<file path="config.mk">
export PLATFORM = asap7
export DESIGN_NAME = button_scan_controller
export DESIGN_NICKNAME = d
export VERILOG_FILES = /design/src/rtl/debounce_pkg.sv /design/src/rtl/tick_gen.sv /design/src/rtl/button_scan_controller.sv
export SDC_FILE = /design/constraint.sdc
export NUM_CORES = 1
export LEC_CHECK = 0
export ABC_CLOCK_PERIOD_IN_PS = 247
export BUFFER_PORTS_ARGS = -buffer_cell BUFx2_ASAP7_75t_R
export CAP_MARGIN = 30
export CORE_ASPECT_RATIO = 1.75
export CORE_MARGIN = 1.2
export CORE_UTILIZATION = 40
export CORNER = BC
export DETAILED_ROUTE_END_ITERATION = 12
export SYNTH_ARGS = -nofsm -noshare
export SYNTH_HDL_FRONTEND = slang
export SYNTH_HIERARCHICAL = 1
export SYNTH_MINIMUM_KEEP_SIZE = 0
export SYNTH_SLANG_ARGS = --single-unit
</file>
<file path="constraint.sdc">
# times in ps, capacitances in fF
create_clock -name clk -period 247 [get_ports clk]
set_input_delay 49.4 -clock clk [delete_from_list [all_inputs] [get_ports clk]]
set_output_delay 49.4 -clock clk [all_outputs]
set_load 2 [all_outputs]
</file>
<file path="src/rtl/debounce_pkg.sv">
`default_nettype none
// +----------------------------------------------------------------------------+
// | Module      : debounce_pkg                                                 |
// | Description : Shared per-button debounce state and tick period default.    |
// | Revision    : 1.0                                                          |
// +----------------------------------------------------------------------------+
package debounce_pkg;

    localparam int TICK_CYCLES_DEFAULT = 1_000_000;

    typedef enum logic [1:0] {
        IDLE     = 2'd0,
        HOLD1    = 2'd1,
        HOLD2    = 2'd2,
        REL_WAIT = 2'd3
    } btn_state_t;

endpackage
`default_nettype wire

</file>
<file path="src/rtl/tick_gen.sv">
`default_nettype none
// +----------------------------------------------------------------------------+
// | Module      : tick_gen                                                     |
// | Description : Free-running 0..TICK_CYCLES-1 counter, one-cycle tick pulse. |
// | Revision    : 1.0                                                          |
// +----------------------------------------------------------------------------+
module tick_gen
    import debounce_pkg::*;
#(
    parameter int TICK_CYCLES = TICK_CYCLES_DEFAULT
) (
    input  logic clk,
    input  logic reset,
    output logic tick
);

    localparam int              CW   = $clog2(TICK_CYCLES);
    localparam logic [CW-1:0]   LAST = CW'(TICK_CYCLES - 1);

    logic [CW-1:0] cnt_q;
    logic [CW-1:0] cnt_d;

    always_comb begin
        tick  = (cnt_q == LAST);
        cnt_d = tick ? '0 : (cnt_q + CW'(1));
    end

    always_ff @(posedge clk or negedge reset) begin
        if (!reset) begin
            cnt_q <= '0;
        end else begin
            cnt_q <= cnt_d;
        end
    end

endmodule
`default_nettype wire

</file>
<file path="src/rtl/button_scan_controller.sv">
`default_nettype none
// +----------------------------------------------------------------------------+
// | Module      : button_scan_controller                                       |
// | Description : Debounces N_BTN buttons and emits press/release events via  |
// |               a round-robin arbiter into a one-entry valid/ready stage.    |
// | Revision    : 1.0                                                          |
// +----------------------------------------------------------------------------+
module button_scan_controller
    import debounce_pkg::*;
#(
    parameter int N_BTN       = 4,
    parameter int TICK_CYCLES = TICK_CYCLES_DEFAULT
) (
    input  logic                     clk,
    input  logic                     reset,
    input  logic [N_BTN-1:0]         sw,
    output logic [N_BTN-1:0]         db,
    output logic                     evt_valid,
    input  logic                     evt_ready,
    output logic [$clog2(N_BTN)-1:0] evt_id,
    output logic                     evt_press,
    output logic [N_BTN-1:0]         ovf
);

    localparam int IDW = $clog2(N_BTN);

    logic [N_BTN-1:0] sync1_q;
    logic [N_BTN-1:0] sws_q;
    logic             w_tick;

    logic [N_BTN-1:0] w_set_press;
    logic [N_BTN-1:0] w_set_rel;
    logic [N_BTN-1:0] w_clr_press;
    logic [N_BTN-1:0] w_clr_rel;

    logic [N_BTN-1:0] press_pend_q, press_pend_d;
    logic [N_BTN-1:0] rel_pend_q, rel_pend_d;
    logic [N_BTN-1:0] ovf_q, ovf_d;

    logic [IDW-1:0]   rr_q, rr_d;
    logic             evt_valid_q, evt_valid_d;
    logic [IDW-1:0]   evt_id_q, evt_id_d;
    logic             evt_press_q, evt_press_d;

    logic             w_grant_valid;
    logic [IDW-1:0]   w_grant_idx;
    logic             w_grant_press;
    logic             w_load;

    tick_gen #(
        .TICK_CYCLES (TICK_CYCLES)
    ) u_tick_gen (
        .clk   (clk),
        .reset (reset),
        .tick  (w_tick)
    );

    always_ff @(posedge clk or negedge reset) begin
        if (!reset) begin
            sync1_q <= '0;
            sws_q   <= '0;
        end else begin
            sync1_q <= sw;
            sws_q   <= sync1_q;
        end
    end

    for (genvar gi = 0; gi < N_BTN; gi++) begin : g_btn
        btn_state_t st_q, st_d;
        logic       set_p, set_r;

        always_comb begin
            st_d  = st_q;
            set_p = 1'b0;
            set_r = 1'b0;
            unique case (st_q)
                IDLE: begin
                    if (sws_q[gi]) begin
                        st_d  = HOLD1;
                        set_p = 1'b1;
                    end
                end
                HOLD1:    if (w_tick) st_d = HOLD2;
                HOLD2:    if (w_tick) st_d = REL_WAIT;
                REL_WAIT: begin
                    if (!sws_q[gi]) begin
                        st_d  = IDLE;
                        set_r = 1'b1;
                    end
                end
                default:  st_d = IDLE;
            endcase
        end

        always_ff @(posedge clk or negedge reset) begin
            if (!reset) begin
                st_q <= IDLE;
            end else begin
                st_q <= st_d;
            end
        end

        assign db[gi]          = (st_q != IDLE);
        assign w_set_press[gi] = set_p;
        assign w_set_rel[gi]   = set_r;
    end

    // Scan downward so the candidate nearest after rr_q is the last writer.
    always_comb begin
        int cand;
        w_grant_valid = 1'b0;
        w_grant_idx   = '0;
        w_grant_press = 1'b0;
        cand          = 0;
        for (int k = N_BTN; k >= 1; k--) begin
            cand = int'(rr_q) + k;
            if (cand >= N_BTN) begin
                cand = cand - N_BTN;
            end
            if (press_pend_q[cand] || rel_pend_q[cand]) begin
                w_grant_valid = 1'b1;
                w_grant_idx   = IDW'(cand);
                w_grant_press = press_pend_q[cand];
            end
        end
    end

    assign w_load = !evt_valid_q || evt_ready;

    always_comb begin
        evt_valid_d = evt_valid_q;
        evt_id_d    = evt_id_q;
        evt_press_d = evt_press_q;
        rr_d        = rr_q;
        w_clr_press = '0;
        w_clr_rel   = '0;
        if (w_load) begin
            evt_valid_d = w_grant_valid;
            if (w_grant_valid) begin
                evt_id_d    = w_grant_idx;
                evt_press_d = w_grant_press;
                rr_d        = w_grant_idx;
                if (w_grant_press) begin
                    w_clr_press[w_grant_idx] = 1'b1;
                end else begin
                    w_clr_rel[w_grant_idx] = 1'b1;
                end
            end
        end
    end

    // A grant clears before a same-cycle set, so a fresh event survives the grant.
    always_comb begin
        press_pend_d = (press_pend_q & ~w_clr_press) | w_set_press;
        rel_pend_d   = (rel_pend_q & ~w_clr_rel) | w_set_rel;
        ovf_d        = ovf_q
                     | (press_pend_q & ~w_clr_press & w_set_press)
                     | (rel_pend_q & ~w_clr_rel & w_set_rel);
    end

    always_ff @(posedge clk or negedge reset) begin
        if (!reset) begin
            press_pend_q <= '0;
            rel_pend_q   <= '0;
            ovf_q        <= '0;
            rr_q         <= IDW'(N_BTN - 1);
            evt_valid_q  <= 1'b0;
            evt_id_q     <= '0;
            evt_press_q  <= 1'b0;
        end else begin
            press_pend_q <= press_pend_d;
            rel_pend_q   <= rel_pend_d;
            ovf_q        <= ovf_d;
            rr_q         <= rr_d;
            evt_valid_q  <= evt_valid_d;
            evt_id_q     <= evt_id_d;
            evt_press_q  <= evt_press_d;
        end
    end

    assign evt_valid = evt_valid_q;
    assign evt_id    = evt_id_q;
    assign evt_press = evt_press_q;
    assign ovf       = ovf_q;

endmodule
`default_nettype wire

</file>
<file path="asap7_excerpts/config.mk">
# Some lines of asap7/config.mk
# The design's config.mk overrides what is set with ?=.
export DONT_USE_CELLS          = *x1p*_ASAP7* *xp*_ASAP7*
export DONT_USE_CELLS          += SDF* ICG*
export PLACE_DENSITY ?= 0.60
export MIN_ROUTING_LAYER       ?= M2
export MIN_CLK_ROUTING_LAYER   ?= M4
export MAX_ROUTING_LAYER       ?= M7
</file>
<file path="asap7_excerpts/tech.lef">
# Some lines of asap7/lef/asap7_tech_1x_201209.lef
LAYER M1
  TYPE ROUTING ;
  DIRECTION VERTICAL ;
  PITCH 0.036 ;
  WIDTH 0.018 ;
END M1
LAYER M2
  TYPE ROUTING ;
  DIRECTION HORIZONTAL ;
  WIDTH 0.018 ;
  PITCH 0.045 0.036 ;
END M2
LAYER M3
  TYPE ROUTING ;
  DIRECTION VERTICAL ;
  PITCH 0.036 ;
  WIDTH 0.018 ;
END M3
LAYER M4
  TYPE ROUTING ;
  DIRECTION HORIZONTAL ;
  PITCH 0.048 ;
  WIDTH 0.024 ;
END M4
LAYER M5
  TYPE ROUTING ;
  DIRECTION VERTICAL ;
  PITCH 0.048 ;
  WIDTH 0.024 ;
END M5
LAYER M6
  TYPE ROUTING ;
  DIRECTION HORIZONTAL ;
  PITCH 0.064 ;
  WIDTH 0.032 ;
END M6
LAYER M7
  TYPE ROUTING ;
  DIRECTION VERTICAL ;
  PITCH 0.064 ;
  WIDTH 0.032 ;
  TYPE ROUTING ;
  DIRECTION VERTICAL ;
END M7
# Some lines of asap7/lef/asap7sc7p5t_28_R_1x_220121a.lef
SITE asap7sc7p5t
  CLASS CORE ;
  SIZE 0.054 BY 0.270 ;
END asap7sc7p5t
</file>
<file path="asap7_excerpts/setRC.tcl">
# Some lines of asap7/setRC.tcl
# Resistance in kohm and capacitance in fF, per um of wire. Final timing uses extracted values instead.
set_layer_rc -layer M2 -resistance 4.62311E-02 -capacitance 1.84542E-01
set_layer_rc -layer M3 -resistance 3.63251E-02 -capacitance 1.53955E-01
set_layer_rc -layer M4 -resistance 2.03083E-02 -capacitance 1.89434E-01
set_layer_rc -layer M5 -resistance 1.93005E-02 -capacitance 1.71593E-01
set_layer_rc -layer M6 -resistance 1.18619E-02 -capacitance 1.76146E-01
set_layer_rc -layer M7 -resistance 1.25311E-02 -capacitance 1.47030E-01
set_wire_rc -signal -resistance 3.23151E-02 -capacitance 1.73323E-01
set_wire_rc -clock -resistance 5.13971E-02 -capacitance 1.44549E-01
</file>
<file path="asap7_excerpts/cells.lib">
/* An excerpt, not the whole library; the values are those that the flow read. It holds, for a
   selection of cell families, the type with the most instances after synthesis of the first run.
   Some cells of the worst setup path after synthesis of the first run are included. Delay tables
   are given for some arcs of that path, cut to the rows and columns near its slews and loads. Where
   several tables fit an arc's edges, the slowest sets its delay; tables that set no delay on this
   path are left out. Units and nominal conditions, the same in each file, are given once. Other
   cells, attributes and tables are omitted. */
/* asap7/lib/NLDM/asap7sc7p5t_AO_RVT_FF_nldm_211120.lib.gz */
library (asap7sc7p5t_AO_RVT_FF_nldm_211120) {
  delay_model : table_lookup;
  capacitive_load_unit (1,ff);
  leakage_power_unit : "1pW";
  time_unit : "1ps";
  voltage_unit : "1V";
  input_threshold_pct_fall : 50;
  input_threshold_pct_rise : 50;
  nom_temperature : 0;
  nom_voltage : 0.77;
  output_threshold_pct_fall : 50;
  output_threshold_pct_rise : 50;
  slew_lower_threshold_pct_fall : 10;
  slew_lower_threshold_pct_rise : 10;
  slew_upper_threshold_pct_fall : 90;
  slew_upper_threshold_pct_rise : 90;
  operating_conditions (PVT_0P77V_0C) {
    process : 1;
    temperature : 0;
    voltage : 0.77;
  }
  lu_table_template (delay_template_7x7_x1) {
    variable_1 : input_net_transition;
    variable_2 : total_output_net_capacitance;
  }
  cell (AO21x2_ASAP7_75t_R) {
    area : 0.10206;
    pin (Y) {
      direction : output;
      function : "(A1 * A2) + (B)";
      timing () {
        related_pin : "A2";
        timing_sense : positive_unate;
        timing_type : combinational;
        cell_fall (delay_template_7x7_x1) {
          index_1 ("10, 20");
          index_2 ("1.44, 2.88");
          values ( \
            "18.0613, 20.5338", \
            "21.1075, 23.5467" \
          );
        }
      }
    }
    pin (A1) {
      direction : input;
      capacitance : 0.619635;
    }
    pin (A2) {
      direction : input;
      capacitance : 0.635558;
    }
    pin (B) {
      direction : input;
      capacitance : 0.635811;
    }
  }
}
/* asap7/lib/NLDM/asap7sc7p5t_INVBUF_RVT_FF_nldm_220122.lib.gz */
library (asap7sc7p5t_INVBUF_RVT_FF_nldm_211120) {
  lu_table_template (delay_template_7x7_x1) {
    variable_1 : input_net_transition;
    variable_2 : total_output_net_capacitance;
  }
  cell (BUFx2_ASAP7_75t_R) {
    area : 0.0729;
    pin (Y) {
      direction : output;
      function : "A";
      timing () {
        related_pin : "A";
        timing_sense : positive_unate;
        timing_type : combinational;
        cell_fall (delay_template_7x7_x1) {
          index_1 ("20, 40, 80");
          index_2 ("5.76, 11.52");
          values ( \
            "24.1683, 31.066", \
            "29.1814, 36.1697", \
            "36.0939, 43.2757" \
          );
        }
      }
    }
    pin (A) {
      direction : input;
      capacitance : 0.577042;
    }
  }
  cell (INVx1_ASAP7_75t_R) {
    area : 0.04374;
    leakage_power () {
      value : 32.6162;
    }
    pin (Y) {
      direction : output;
      function : "!A";
    }
    pin (A) {
      direction : input;
      capacitance : 0.683716;
    }
  }
}
/* asap7/lib/NLDM/asap7sc7p5t_OA_RVT_FF_nldm_211120.lib.gz */
library (asap7sc7p5t_OA_RVT_FF_nldm_211120) {
  lu_table_template (delay_template_7x7_x1) {
    variable_1 : input_net_transition;
    variable_2 : total_output_net_capacitance;
  }
  cell (OA211x2_ASAP7_75t_R) {
    area : 0.11664;
    leakage_power () {
      value : 109.87;
    }
    pin (Y) {
      direction : output;
      function : "(A1 * B * C) + (A2 * B * C)";
    }
    pin (A1) {
      direction : input;
      capacitance : 0.541166;
    }
    pin (A2) {
      direction : input;
      capacitance : 0.570419;
    }
    pin (B) {
      direction : input;
      capacitance : 0.437017;
    }
    pin (C) {
      direction : input;
      capacitance : 0.447261;
    }
  }
  cell (OA21x2_ASAP7_75t_R) {
    area : 0.10206;
    pin (Y) {
      direction : output;
      function : "(A1 * B) + (A2 * B)";
      timing () {
        related_pin : "B";
        timing_sense : positive_unate;
        timing_type : combinational;
        when : "(A1 * !A2)";
        cell_fall (delay_template_7x7_x1) {
          index_1 ("5, 10, 20, 40");
          index_2 ("2.88, 5.76");
          values ( \
            "14.6307, 18.3546", \
            "16.2854, 20.017", \
            "19.4093, 23.1649", \
            "24.0173, 27.8848" \
          );
        }
      }
    }
    pin (A1) {
      direction : input;
      capacitance : 0.618357;
    }
    pin (A2) {
      direction : input;
      capacitance : 0.64849;
    }
    pin (B) {
      direction : input;
      capacitance : 0.636321;
    }
  }
}
/* asap7/lib/NLDM/asap7sc7p5t_SIMPLE_RVT_FF_nldm_211120.lib.gz */
library (asap7sc7p5t_SIMPLE_RVT_FF_nldm_250407) {
  lu_table_template (delay_template_7x7) {
    variable_1 : input_net_transition;
    variable_2 : total_output_net_capacitance;
  }
  cell (AND3x1_ASAP7_75t_R) {
    area : 0.08748;
    pin (Y) {
      direction : output;
      function : "(A * B * C)";
      timing () {
        related_pin : "C";
        timing_sense : positive_unate;
        timing_type : combinational;
        cell_fall (delay_template_7x7) {
          index_1 ("5, 10, 20");
          index_2 ("1.44, 2.88, 5.76");
          values ( \
            "13.3751, 16.9057, 23.6723", \
            "15.0537, 18.5917, 25.3606", \
            "17.9579, 21.5274, 28.2997" \
          );
        }
      }
    }
    pin (A) {
      direction : input;
      capacitance : 0.653322;
    }
    pin (B) {
      direction : input;
      capacitance : 0.612447;
    }
    pin (C) {
      direction : input;
      capacitance : 0.645417;
    }
  }
  cell (NAND2x1_ASAP7_75t_R) {
    area : 0.08748;
    cell_leakage_power : 73.0228;
    leakage_power () {
      value : 73.0228;
    }
    pin (Y) {
      direction : output;
      function : "(!A) + (!B)";
    }
    pin (A) {
      direction : input;
      capacitance : 1.07898;
    }
    pin (B) {
      direction : input;
      capacitance : 1.08055;
    }
  }
  cell (NAND3x2_ASAP7_75t_R) {
    area : 0.2916;
    pin (Y) {
      direction : output;
      function : "(!A) + (!B) + (!C)";
      timing () {
        related_pin : "B";
        timing_sense : negative_unate;
        timing_type : combinational;
        cell_rise (delay_template_7x7) {
          index_1 ("10, 20, 40");
          index_2 ("1.44, 2.88");
          values ( \
            "11.0239, 13.1191", \
            "14.1097, 16.4455", \
            "18.7336, 21.7182" \
          );
        }
      }
    }
    pin (A) {
      direction : input;
      capacitance : 2.8911;
    }
    pin (B) {
      direction : input;
      capacitance : 2.82094;
    }
    pin (C) {
      direction : input;
      capacitance : 2.6173;
    }
  }
  cell (OR4x1_ASAP7_75t_R) {
    area : 0.10206;
    pin (Y) {
      direction : output;
      function : "(A) + (B) + (C) + (D)";
      timing () {
        related_pin : "B";
        timing_sense : positive_unate;
        timing_type : combinational;
        cell_fall (delay_template_7x7) {
          index_1 ("10, 20, 40");
          index_2 ("0.72, 1.44, 2.88");
          values ( \
            "24.6858, 27.5613, 32.2623", \
            "26.8262, 29.6945, 34.3977", \
            "30.6761, 33.656, 38.4304" \
          );
        }
      }
    }
    pin (A) {
      direction : input;
      capacitance : 0.65693;
    }
    pin (B) {
      direction : input;
      capacitance : 0.613645;
    }
    pin (C) {
      direction : input;
      capacitance : 0.612334;
    }
    pin (D) {
      direction : input;
      capacitance : 0.630443;
    }
  }
}
/* asap7/lib/NLDM/asap7sc7p5t_SEQ_RVT_FF_nldm_220123.lib */
library (asap7sc7p5t_SEQ_RVT_FF_nldm_220123) {
  lu_table_template (delay_template_7x7) {
    variable_1 : input_net_transition;
    variable_2 : total_output_net_capacitance;
  }
  cell (DFFASRHQNx1_ASAP7_75t_R) {
    area : 0.37908;
    leakage_power () {
      value : 190.671;
    }
    pin (QN) {
      direction : output;
      function : "IQN";
      timing () {
        related_pin : "CLK";
        timing_sense : non_unate;
        timing_type : rising_edge;
        cell_fall (delay_template_7x7) {
          index_1 ("5, 10, 20");
          index_2 ("2.88, 5.76");
          values ( \
            "46.7566, 56.3899", \
            "48.2945, 57.9249", \
            "51.0991, 60.73" \
          );
        }
      }
    }
    pin (CLK) {
      direction : input;
      capacitance : 0.503152;
    }
    pin (D) {
      direction : input;
      capacitance : 0.623429;
    }
    pin (RESETN) {
      direction : input;
      capacitance : 0.802909;
    }
    pin (SETN) {
      direction : input;
      capacitance : 1.16446;
    }
    ff (IQN,IQNN) {
      clear : "!SETN";
      clocked_on : "CLK";
      next_state : "!D";
      preset : "!RESETN";
    }
  }
}
</file>
Yosys cells after proc, flatten, opt, wreduce, memory -nomap -nowiden --
Cells that the tools add are included.
Word-level totals: register bits after elaboration 54, input port bits 7
Operators by class: add/subtract/negate cells 9, magnitude comparators 10, eq/ne operators 29, mux-type cells 79, bitwise operators 10, reductions and logical operators 20
Operators by type and width (count):
- $lt A32 B4 Y1 const B | 4
- $mux W32 | 4
- $mux W1 | 41
- $pmux W2 S4 | 4
- $mux W2 | 14
- $mux W4 | 6
- $add A20 B1 Y20 const B | 1
- $eq A20 B20 Y1 const B | 1
- $mux W20 | 1
- $and A4 B4 Y4 | 4
- $bmux W1 S2 | 8
- $eq A2 B2 Y1 const B | 8
- $ne A2 B1 Y1 const B | 8
- $ne A2 B2 Y1 const B | 8
- $or A4 B4 Y4 | 4
- $reduce_and A4 Y1 | 4
- $sub A3 B3 Y4 const B | 3
- $ge A3 B3 Y1 const B | 3
- $eq A2 B1 Y1 const B | 4
- $logic_not A2 Y1 | 4
- $not A4 Y4 | 2
- $reduce_bool A2 Y1 | 4
- $add A2 B2 Y3 const B | 2
- $logic_or A1 B1 Y1 | 5
- other kinds (10) | 10

Longest topological paths before layout --
Gate-level depths: netlist of the first run.
word-level depth 23, gate-level depth with buffers 10

Modules after synthesis --
Netlist of the first run, hierarchy kept.
By module, submodules not included:
- button_scan_controller | instances 1, cells each 229, area an instance 32.513 sq um, sequential area each 12.889 sq um
- tick_gen | instances 1, cells each 93, area an instance 14.988 sq um, sequential area each 7.582 sq um

Worst setup path before layout of the first run --
OpenSTA, ideal clock, no wires.
path kind register -> register, from register rr_q[0], to register ovf_q[3] (netlist: ovf[3]), arrival 250.4 ps, path slack -18.6 ps, stages on the path, launching flop included 9, path buffers 1, period minus slack after synthesis 265.6 ps, path through DFFASRHQNx1 -> BUFx2 -> OA211x2 -> OR4x1 -> OR4x1 -> OA21x2 -> AND3x1 -> AO21x2 -> NAND3x2
On the way: cells in the longest elaborated chain, start to end 23, elaborated cells on any way between the ends 75
Ends and longest elaborated chain:
- start, declared | line button_scan_controller.sv:40 | logic [IDW-1:0] rr_q, rr_d;
- start signal, assigned | line button_scan_controller.sv:166 | rr_q <= IDW'(N_BTN - 1);
- start signal, assigned | line button_scan_controller.sv:174 | rr_q <= rr_d;
- $add A2 B3 Y4 | line button_scan_controller.sv:116 | cand = int'(rr_q) + k;
- $sub A4 B3 Y5 or $ge A4 B3 Y1 (tied branches) | line button_scan_controller.sv:118, button_scan_controller.sv:117
- $mux W32 | line button_scan_controller.sv:117 | if (cand >= N_BTN) begin
- $bmux W1 S2, on equally long branches | line button_scan_controller.sv:120, button_scan_controller.sv:123
- $mux W1, on equally long branches (2 in series) | line button_scan_controller.sv:120, button_scan_controller.sv:123
- $logic_or A1 B1 Y1 | line button_scan_controller.sv:120 | if (press_pend_q[cand] || rel_pend_q[cand]) begin
- $mux W2 (4 in series) | line button_scan_controller.sv:120
- $lt A2 B3 Y1 (not written as such) or $ge A2 B1 Y1 (tied branches) | line button_scan_controller.sv:144, button_scan_controller.sv:146
- [3 not listed]
- $mux W4 | line button_scan_controller.sv:143 | if (w_grant_press) begin
- $mux W4 | line button_scan_controller.sv:139 | if (w_grant_valid) begin
- $mux W4 | line button_scan_controller.sv:137 | if (w_load) begin
- $not A4 Y4 | line button_scan_controller.sv:157 | | (press_pend_q & ~w_clr_press & w_set_press)
- $and A4 B4 Y4 (2 in series) | line button_scan_controller.sv:157
- $or A4 B4 Y4 | line button_scan_controller.sv:157
- $or A4 B4 Y4 (*) | line button_scan_controller.sv:158 | | (rel_pend_q & ~w_clr_rel & w_set_rel);
- named net ovf_d[3] | line button_scan_controller.sv:38 | logic [N_BTN-1:0] ovf_q, ovf_d;
- end signal, assigned | line button_scan_controller.sv:173 | ovf_q <= ovf_d;
- end, declared | line button_scan_controller.sv:38
Mark *: on every way through the listed nets, which the timed path passes. The rest lies on a longest branch. The select of a mux whose other input is x is not followed. A chain may end at the register's enable or synchronous reset.

Final worst setup path of the first run --
from register rr_q[1], to register ovf_q[3] (netlist: ovf[3])
Same word-level chain as after synthesis.

Use of the excerpt's cells after synthesis of the first run --
Instances and area:
- DFFASRHQNx1 | count 54, area of all instances 20.470 sq um
- INVx1 | count 43, area of all instances 1.881 sq um
- OA211x2 | count 24, area of all instances 2.799 sq um
- NAND2x1 | count 22, area of all instances 1.925 sq um
- OA21x2 | count 10, area of all instances 1.021 sq um
- OR4x1 | count 10, area of all instances 1.021 sq um
- AND3x1 | count 10, area of all instances 0.875 sq um
- BUFx2 | count 5, area of all instances 0.364 sq um
- NAND3x2 | count 2, area of all instances 0.583 sq um
- AO21x2 | count 2, area of all instances 0.204 sq um
- types not in the excerpt (32) | count 140, area of all instances 16.359 sq um
- total | count 322, area of all instances 47.502 sq um

Slew, load and delay along the worst setup path after synthesis of the first run --
OpenSTA, ideal clock, no wires.
Start of the path: path kind register -> register, clock arrival at the launching flip-flop 0.0 ps
Arcs:
- DFFASRHQNx1 | pins CLK to QN, edge in and out rise to fall, slew at the input 0.0 ps, output load 4.97 fF, arc delay 52.2 ps, output arrival 52.2 ps
- BUFx2 | pins A to Y, edge in and out fall to fall, slew at the input 36.7 ps, output load 9.41 fF, arc delay 32.8 ps, output arrival 85.0 ps
- OA211x2 | pins C to Y, edge in and out fall to fall, slew at the input 26.7 ps, output load 0.66 fF, arc delay 32.7 ps, output arrival 117.7 ps
- OR4x1 | pins A to Y, edge in and out fall to fall, slew at the input 9.3 ps, output load 1.77 fF, arc delay 26.6 ps, output arrival 144.3 ps
- OR4x1 | pins B to Y, edge in and out fall to fall, slew at the input 15.3 ps, output load 2.64 fF, arc delay 32.6 ps, output arrival 176.9 ps
- OA21x2 | pins B to Y, edge in and out fall to fall, slew at the input 19.6 ps, output load 4.81 fF, arc delay 21.8 ps, output arrival 198.7 ps
- AND3x1 | pins C to Y, edge in and out fall to fall, slew at the input 16.5 ps, output load 2.54 fF, arc delay 19.7 ps, output arrival 218.4 ps
- AO21x2 | pins A2 to Y, edge in and out fall to fall, slew at the input 14.8 ps, output load 2.73 fF, arc delay 21.7 ps, output arrival 240.1 ps
- NAND3x2 | pins B to Y, edge in and out fall to rise, slew at the input 11.6 ps, output load 0.62 fF, arc delay 10.3 ps, output arrival 250.4 ps
At the end point: arrival 250.4 ps, required time 231.8 ps, path slack -18.6 ps

==> results.md, run 1 <==
Run status:
- The flow ran to the end, but the final reports show violations.
- The checks that failed: negative setup slack.

STA:
- Setup violations remaining at the end of the flow were counted as 17.
- The share of the clock period used by the worst path after layout is 107.9%.
- Setup repair after global routing could not meet its margin everywhere.
- The max-slew violation count is 0.
- The tightest hold path in the finished design has a slack of between 10 and 15 ps.
- The remaining max-slew budget at the tightest pin is 70.77%.
- Once routing completed, OpenROAD measured the worst setup slack at -19.61 ps.
- Counting I/O delays and the setup requirement, the final critical path takes around 270 ps.
- The post-route clock skew is about 3.5 ps.
- The final count of hold timing violations was 0.
- The final sum of negative setup slack is -210.9 ps.
- For the pin with the worst max-slew slack, the measured transition is about 94 ps.
- Derived from the worst setup path, the maximum achievable clock frequency is about 3.8 GHz.

Setup path:
- Of all nets on the critical path, the largest fanout is 24.
- The number of cells traversed by the worst register-to-register path is 9.
- The worst setup path is launched from a flop.
- STA puts the critical path data required time at between 200 and 300 ps.
- The worst setup path is captured at a flop.
- The critical register-to-register path endpoint is ovf[3].
- The setup check on the worst reg-to-reg path leaves a slack of -20 ps.
- The classification of the worst setup path is flop to flop.
- The startpoint identified for the worst register-to-register timing path is rr_q[1].
- The worst path arrival time is approximately 300 ps.

Die:
- The count of pins on the block boundary is 19.
- The die width is between 10 and 15 um.
- The initial cell density of the core is 41.49%.
- The height of the chip is ~17 um.
- The floorplan step defined a die boundary enclosing between 150 and 200 um^2.
- The core region is 114.5 um^2.
- In this run the core area contains 52 standard-cell rows.

Synthesis:
- The count of yosys warnings during synthesis is 33.
- The fraction of registers with async set/reset is 100.0%.
- The share of synthesized area occupied by flip-flops and latches is between 40% and 50%.
- By area, the combinational part of the netlist is dominated by simple AND/OR/NAND/NOR gates.
- The share of the synthesized netlist area taken by xor and xnor gates is 3.407%.
- The synthesized netlist devotes approximately a quarter of its cell area to simple gates.
- The post-synthesis instance total is 322.
- The average cell area after synthesis is roughly 0.15 um^2.
- The area of the mapped netlist is 47.50 um^2.
- The leading area contributor after synthesis is DFFASRHQNx1.
- The arithmetic-cell share of the synthesized area counting full adders, half adders and majority gates is less than 1%.
- In the synthesized netlist the dominant register cell turns out to be DFFASRHQNx1.
- After synthesis the netlist holds a flip-flop and latch count of 54.
- Yosys attributes the largest share of cell area to DFFASRHQNx1, OA211x2, NAND2x1.
- The fraction of the mapped netlist area in compound gates is 22.47%.
- The distinct cell type count after synthesis is 42.
- After synthesis, the largest area contributor takes up a little over two fifths of total cell area.

Global routing:
- For this run the aggregate overflow at the end of global routing stands at 0.
- Entering global routing, the biggest net connects 26 pins.
- The global-route total usage across every layer is a little under 7%.
- The first global-routing pass estimated 1545 um of wire.
- The via count of the first global-routing pass is 3264.

Clock tree:
- In this run the clock root is driven by a BUFx4.
- For the worst-skew pair, the clock arrives at the later sink with an insertion delay of roughly 45 ps.
- Buffers inserted during clock tree synthesis total 5.
- The H-tree depth is 2.
- The sink count of the clock tree is 54.
- The number of buffers between clock root and the deepest sink is 2.
- After clock tree synthesis, the clock-pin slew on the worst setup and hold paths is 24 ps.
- TritonCTS built the clock tree.

Power and ir drop:
- The worst IR drop on VDD is about 6600 uV.
- In this run the power density over the cells is 28530 nW/um^2.
- The leakage power is 32.51 nW.

Final layout:
- For this run, the share of the core covered by cells in the final layout is 51.21%.
- After the last flow step, the layout net total stands at around 440.
- The number of antenna diodes in the final layout is 0.
- The proportion of layout cells with a drive suffix above 1 is around two fifths.
- The cell area after layout is roughly 60 um^2.
- The library cells used most frequently in the layout, excluding fill and tap cells, are DFFASRHQNx1, TIEHIx1, INVx1, BUFx3, OA211x2.
- The signed area change from the synthesized netlist to the final layout is 23.42%.

Job:
- The max-capacitance violation count is 0.

Route:
- After the first detailed-routing iteration, the DRC count stood at between 60 and 70.
- Dividing the detail-routed wire length by the instance count gives 1.760 um.
- Using the TritonRoute via totals, the vias-per-cell ratio works out to roughly 6.2.
- For this run, design rule violations remaining after detail routing come to 0.
- The first TritonRoute pass finished after 3 iterations.
- The vias after detailed routing is between 3k and 4k.
- The wire length reported by the detailed router is ~950 um.
- The detail route stage leaves a number of antenna-violating nets equal to 0.

Hold path:
- Counting instances, the worst hold path has a depth of 2.
- The startpoint of the worst hold path is sw[0].
- The worst hold path class is primary input to flop.
- The destination of the worst hold path is sync1_q[0].

Placement:
- In this run the tool buffered the top-level ports with 18 buffer cells.
- Summed over all nets, the half-perimeter wirelength after detailed placement is roughly 770 um.
- Routability-driven placement finished with a final weighted congestion of 0.5761.
- The placed instance area is between 50 and 60 um^2.
-- routing by layer --
layer  GRT usage [%]  routed length, um
M4             1.143                 29
M7                 0                  0
M3             17.79                613
M6                 0                  0
M2             11.07                281
M5             2.057                 28
-- stage by stage --
stage / cells / setup slack (ps) / power (mW)
after global placement: 529 / -15.67 / 1.444
after detailed placement: 529 / -15.55 / 1.448
after global routing: 541 / -23.53 / 1.733
final: 541 / -19.61 / 1.673
after floorplan: 374 / -15.33 / 1.133
after CTS: 537 / -16.64 / 1.654
-- sequential cells by signal, indices dropped and copies added (netlist names) --
register / count
u_tick_gen/cnt_q: 20
rr_q: 2
ovf: 4
g_btn.st_q: 8
rel_pend_q: 4
evt_id: 2
evt_valid: 1
evt_press: 1
sws_q: 4
sync1_q: 4
press_pend_q: 4
-- power breakdown --
| group | leakage, nW | internal [mW] | switching, mW |
|---|---|---|---|
| Sequential | 5.99 | 0.293 | 0.0344 |
| Clock | 0.805 | 0.0995 | 0.103 |
| Combinational | 25.7 | 0.590 | 0.553 |
| Total | 32.5 | 0.983 | 0.690 |
-- critical path, cell delays in order (launching register included) --
cell and delay (ps):
DFFASRHQNx1 48, BUFx6f 23, NAND2x1 9, OA211x2 29, OR4x1 33, OR4x1 36
OA21x2 20, AND3x2 18, AO21x2 21, NAND3x2 11
-- cells by family (layout without fill, tap and decap cells) --
group                      count (synthesis)  in the layout
buffers and inverters                     55            118
adders and majority gates                  1              1
DFF                                       54             54
xor gates and xnor gates                  10             10
AOI/OAI and AO/OA                         85             85
and+or+nand+nor                          115            115
other                                      2             54
-- cell type report --
class | count | area, um^2
Timing Repair Buffer | 65 | 5.715
Tie cell | 54 | 2.362
Inverter | 45 | 2.027
Multi-Input combinational cell | 211 | 24.03
Sequential cell | 54 | 20.47
Tap cell | 104 | 3.033
Fill cell | 627 | 55.86
Clock buffer | 8 | 0.9914
-- worst max path at each step --
stage	startpoint	endpoint	slack, ps	cells past startpoint
final	rr_q[1]	ovf[3]	-20	9
after CTS	rr_q[1]	ovf[2]	-17	9
after global routing	rr_q[1]	ovf[3]	-24	9
after floorplan	rr_q[0]	ovf[3]	-15	9
after detailed placement	rr_q[1]	ovf[1]	-16	10
after global placement	rr_q[1]	ovf[3]	-16	9
-- synth_stat cells, drive strengths merged, types with 3 or more instances --
library cell and instances:
DFFASRHQN 54, INV 45, OA211 24, NAND2 22, OR3 17, AO21 16, AND2 15, OR4 13
AND3 11, OAI21 11, OR2 11, BUF 10, OA21 10, NOR2 9, AO211 8, XOR2 8
OR5 6, AND4 5, AOI21 5, NAND3 4, AO221 3, AO32 3
-- repair_timing --
action                     CTS  global route
hold endpoints to repair     0             4
hold buffers                 0             4
setup buffers                0             0
setup endpoints to repair   17            17
gates resized for setup      2             4
No activity file was read; power rests on OpenSTA's default activity.
==> run 2, diff against run 1 <==
--- a/config.mk
+++ b/config.mk
@@ -10,9 +10,10 @@
 export CAP_MARGIN = 30
 export CORE_ASPECT_RATIO = 1.75
 export CORE_MARGIN = 1.2
-export CORE_UTILIZATION = 40
+export CORE_UTILIZATION = 55
 export CORNER = BC
 export DETAILED_ROUTE_END_ITERATION = 12
+export PLACE_DENSITY = 0.78
 export SYNTH_ARGS = -nofsm -noshare
 export SYNTH_HDL_FRONTEND = slang
 export SYNTH_HIERARCHICAL = 1
==> run 2 against run 1 <==
Sequential share of layout area grew 0.41 points. Clock power shrank 17%. Clock skew grew 0.24 ps. Cell area shrank 1.2%. Core utilization grew 19 points. Worst setup slack lost 0.054 ps. Critical path type unchanged. The run still ends with negative setup slack unresolved. Critical endpoint is now press_pend_q[2]. Power shrank 3.9%.
==> results.md, run 2 (same netlist as run 1, synthesis figures left out) <==
Setup path:
- In this run the critical register-to-register path is captured at press_pend_q[2].
- Measured in cells, the most critical reg-to-reg path has a length of 9.
- The data required time of the critical path is ~290 ps.
- The most critical setup path has its startpoint at rr_q[1].
- The critical path goes through BUFx10 > INVx3 > AO211x2 > AND4x1 > AND4x1 > OAI21x1 > AND3x4 > OR3x1 > AO32x1.
- Data on the critical path arrives at its endpoint at approximately 310 ps.
- The flop-to-flop setup slack is -20 ps.
- The cell with the largest stage delay on the worst path is DFFASRHQNx1.
- The worst setup path is launched from a flop.
- The biggest cell delay along the critical path is 48 ps.
- The cell repeated most along the worst path is AND4x1.
- The critical register-to-register path startpoint is rr_q[1].
- The classification of the worst setup path is flop to flop.
- The largest fanout on the critical path is 30.
- The worst setup path is captured at a flop.

STA:
- The remaining max-slew budget at the tightest pin is 70.01%.
- The final count of hold timing violations is 0.
- For the finished layout, the period the worst path requires is between 200 and 300 ps.
- The worst-margin pin slew is 95.97 ps.
- For the final database, setup skew stands at approximately 3.8 ps.
- Setup repair after global routing could not meet its margin everywhere.
- For this run, the top clock speed supported by timing is between 3 and 4 GHz.
- In the finished design, the share of the clock period the worst path needs comes to 108.0%.
- The max-slew violation count is 0.
- The setup slack of the critical path after layout is -19.66 ps.
- Setup violations remaining at the end of the flow were counted as 17.

Placement:
- The wire-length estimate of the detail-placed layout is 722.4 um.
- The placed instances occupy a cell area of roughly 57 um^2.
- Input and output buffers added on the ports amount to 18.
- The placer congestion estimate is between 0.6 and 0.7.

Die:
- The number of placement rows is 44.
- The die area is between 100 and 150 um^2.
- The region available for standard cell placement spans a little over 80 um^2.
- The count of pins on the block boundary is 19.
- The die is about 15 um tall.
- The initial cell density of the core is a little under three fifths.
- The die width is between 9 and 10 um.

Global routing:
- Entering global routing, the biggest net connects 31 pins.
- The total overflow left after global routing is 0.
- The first global-routing pass estimated about 1400 um of wire.
- The global-route total usage across every layer is 8.014%.
- The via count of the first global-routing pass is between 3k and 4k.

Hold path:
- The min-delay analysis places its worst path in the category primary input to flop.
- Along the worst hold path, the cell count comes to 2.
- The startpoint of the worst hold path is sw[1].
- The path with the worst hold slack has its endpoint at sync1_q[1].

Power and ir drop:
- The leakage power is around 32 nW.
- The power density over cell area is 27760 nW/um^2.
- The worst-case IR drop observed on VDD is roughly 8500 uV.

Final layout:
- Measured on the finished design, the core utilization comes to 70.01%.
- The proportion of layout cells with a drive suffix above 1 is around two fifths.
- The register with the most flip-flops in the layout has 20 of them.
- The net count of the finished layout is around 440.
- 0 antenna diodes ended up in the layout.
- Compared with the post-synthesis result, the final layout area differs by 21.98%.
- Leaving out fill and tap cells, the most frequent cells in the layout are DFFASRHQNx1, TIEHIx1, INVx1, BUFx3, OA211x2.
- The cell area after layout is 57.94 um^2.
- The top register by number of flip-flops is u_tick_gen/cnt_q.
- The largest registers in the layout are u_tick_gen/cnt_q (20), g_btn.st_q (8).

Route:
- The final layout contains routed wiring with a total length of ~900 um.
- Once detail routing completed, the nets flagged for antenna violations numbered 0.
- The routed length on M4 is about 38 um.
- The wire length on M3 is 541 um.
- The violation count after the first detailed-routing iteration is 80.
- Before antenna repair, the detailed router went through 4 iterations.
- The average wire per cell in the routed design is about 1.7 um.
- The average via count per standard cell is approximately 6.5.
- The vias after detailed routing is ~3.4k.
- After detailed routing, the number of remaining DRC violations is 0.
- The M2 layer wirelength in the final routing is about 250 um.

Clock tree:
- The number of buffers between clock root and the deepest sink is 2.
- The sink count of the clock tree is 54.
- The post-CTS setup repair buffer count is 0.
- Buffers inserted during clock tree synthesis total 5.
- After clock tree synthesis, the clock-pin slew on the worst setup and hold paths is 23 ps.
- The H-tree generated during clock tree synthesis spans 2 levels.
- The root buffer cell chosen for the clock tree is BUFx4.
- The latest clock arrival within the worst-skew pair is about 45 ps.
- The clock tree from TritonCTS is done.

Job:
- The max-capacitance violation count is 0.

Run status:
- The checks that failed: negative setup slack.
- The run finished, with violations left.
-- run 2: layer usage --
metal	GRT usage, %	vias up	share of wire (%)
M5	4.412	0	6.0
M3	19.80	153	61
M1	-	1303	-
M2	12.73	1881	28
M4	1.366	50	4.3
M6	0	0	0
M7	0	-	0
-- run 2: area by class of cell --
cell class / count / area, um^2
Multi-Input combinational cell: 211 / 24.16
Sequential cell: 54 / 20.47
Tap cell: 88 / 2.566
Fill cell: 451 / 24.82
Inverter: 45 / 2.027
Timing Repair Buffer: 65 / 5.599
Clock inverter: 3 / 0.2479
Tie cell: 54 / 2.362
Clock buffer: 5 / 0.5103
-- run 2: worst max-delay path by stage --
stage	to	slack (ps)	depth (start not counted)
after floorplan	ovf[3]	-15	9
after global placement	ovf[2]	-16	9
after detailed placement	ovf[2]	-20	9
after CTS	ovf[3]	-17	10
after global routing	ovf[3]	-23	10
final	press_pend_q[2]	-20	9
-- run 2: worst max-delay path, delay by kind of cell (launching register included) --
kind | cells | cell delay [ps]
compound gates | 3 | 60
flops | 1 | 48
simple gates | 4 | 105
buf+inv | 2 | 45
-- run 2: where the power goes --
| part | leakage (nW) | internal, mW | total [mW] | switching, mW |
|---|---|---|---|---|
| Clock | 0.560 | 0.0566 | 0.167 | 0.110 |
| Combinational | 25.7 | 0.567 | 1.11 | 0.545 |
| Sequential | 5.99 | 0.293 | 0.329 | 0.0363 |
| Total | 32.3 | 0.916 | 1.61 | 0.692 |
-- run 2: through the flow --
stage	TNS, ps	setup slack, ps	power, mW	hold WS [ps]	cells
5_1_grt	-287.6	-23.37	1.656	11.06	525
4_1_cts	-188.3	-16.84	1.589	0.3012	521
3_3_place_gp	-144.2	-15.76	1.388	30.88	513
6_report	-225.9	-19.66	1.608	12.99	525
2_1_floorplan	-100.8	-15.33	1.133	23.61	374
3_5_place_dp	-198.5	-19.84	1.394	31.23	513
-- run 2: what timing repair did --
item,CTS,global route
hold buffers,0,4
endpoints found under the setup margin,17,17
gates resized for setup,4,2
endpoints found under the hold margin,0,4
pin swaps,0,0
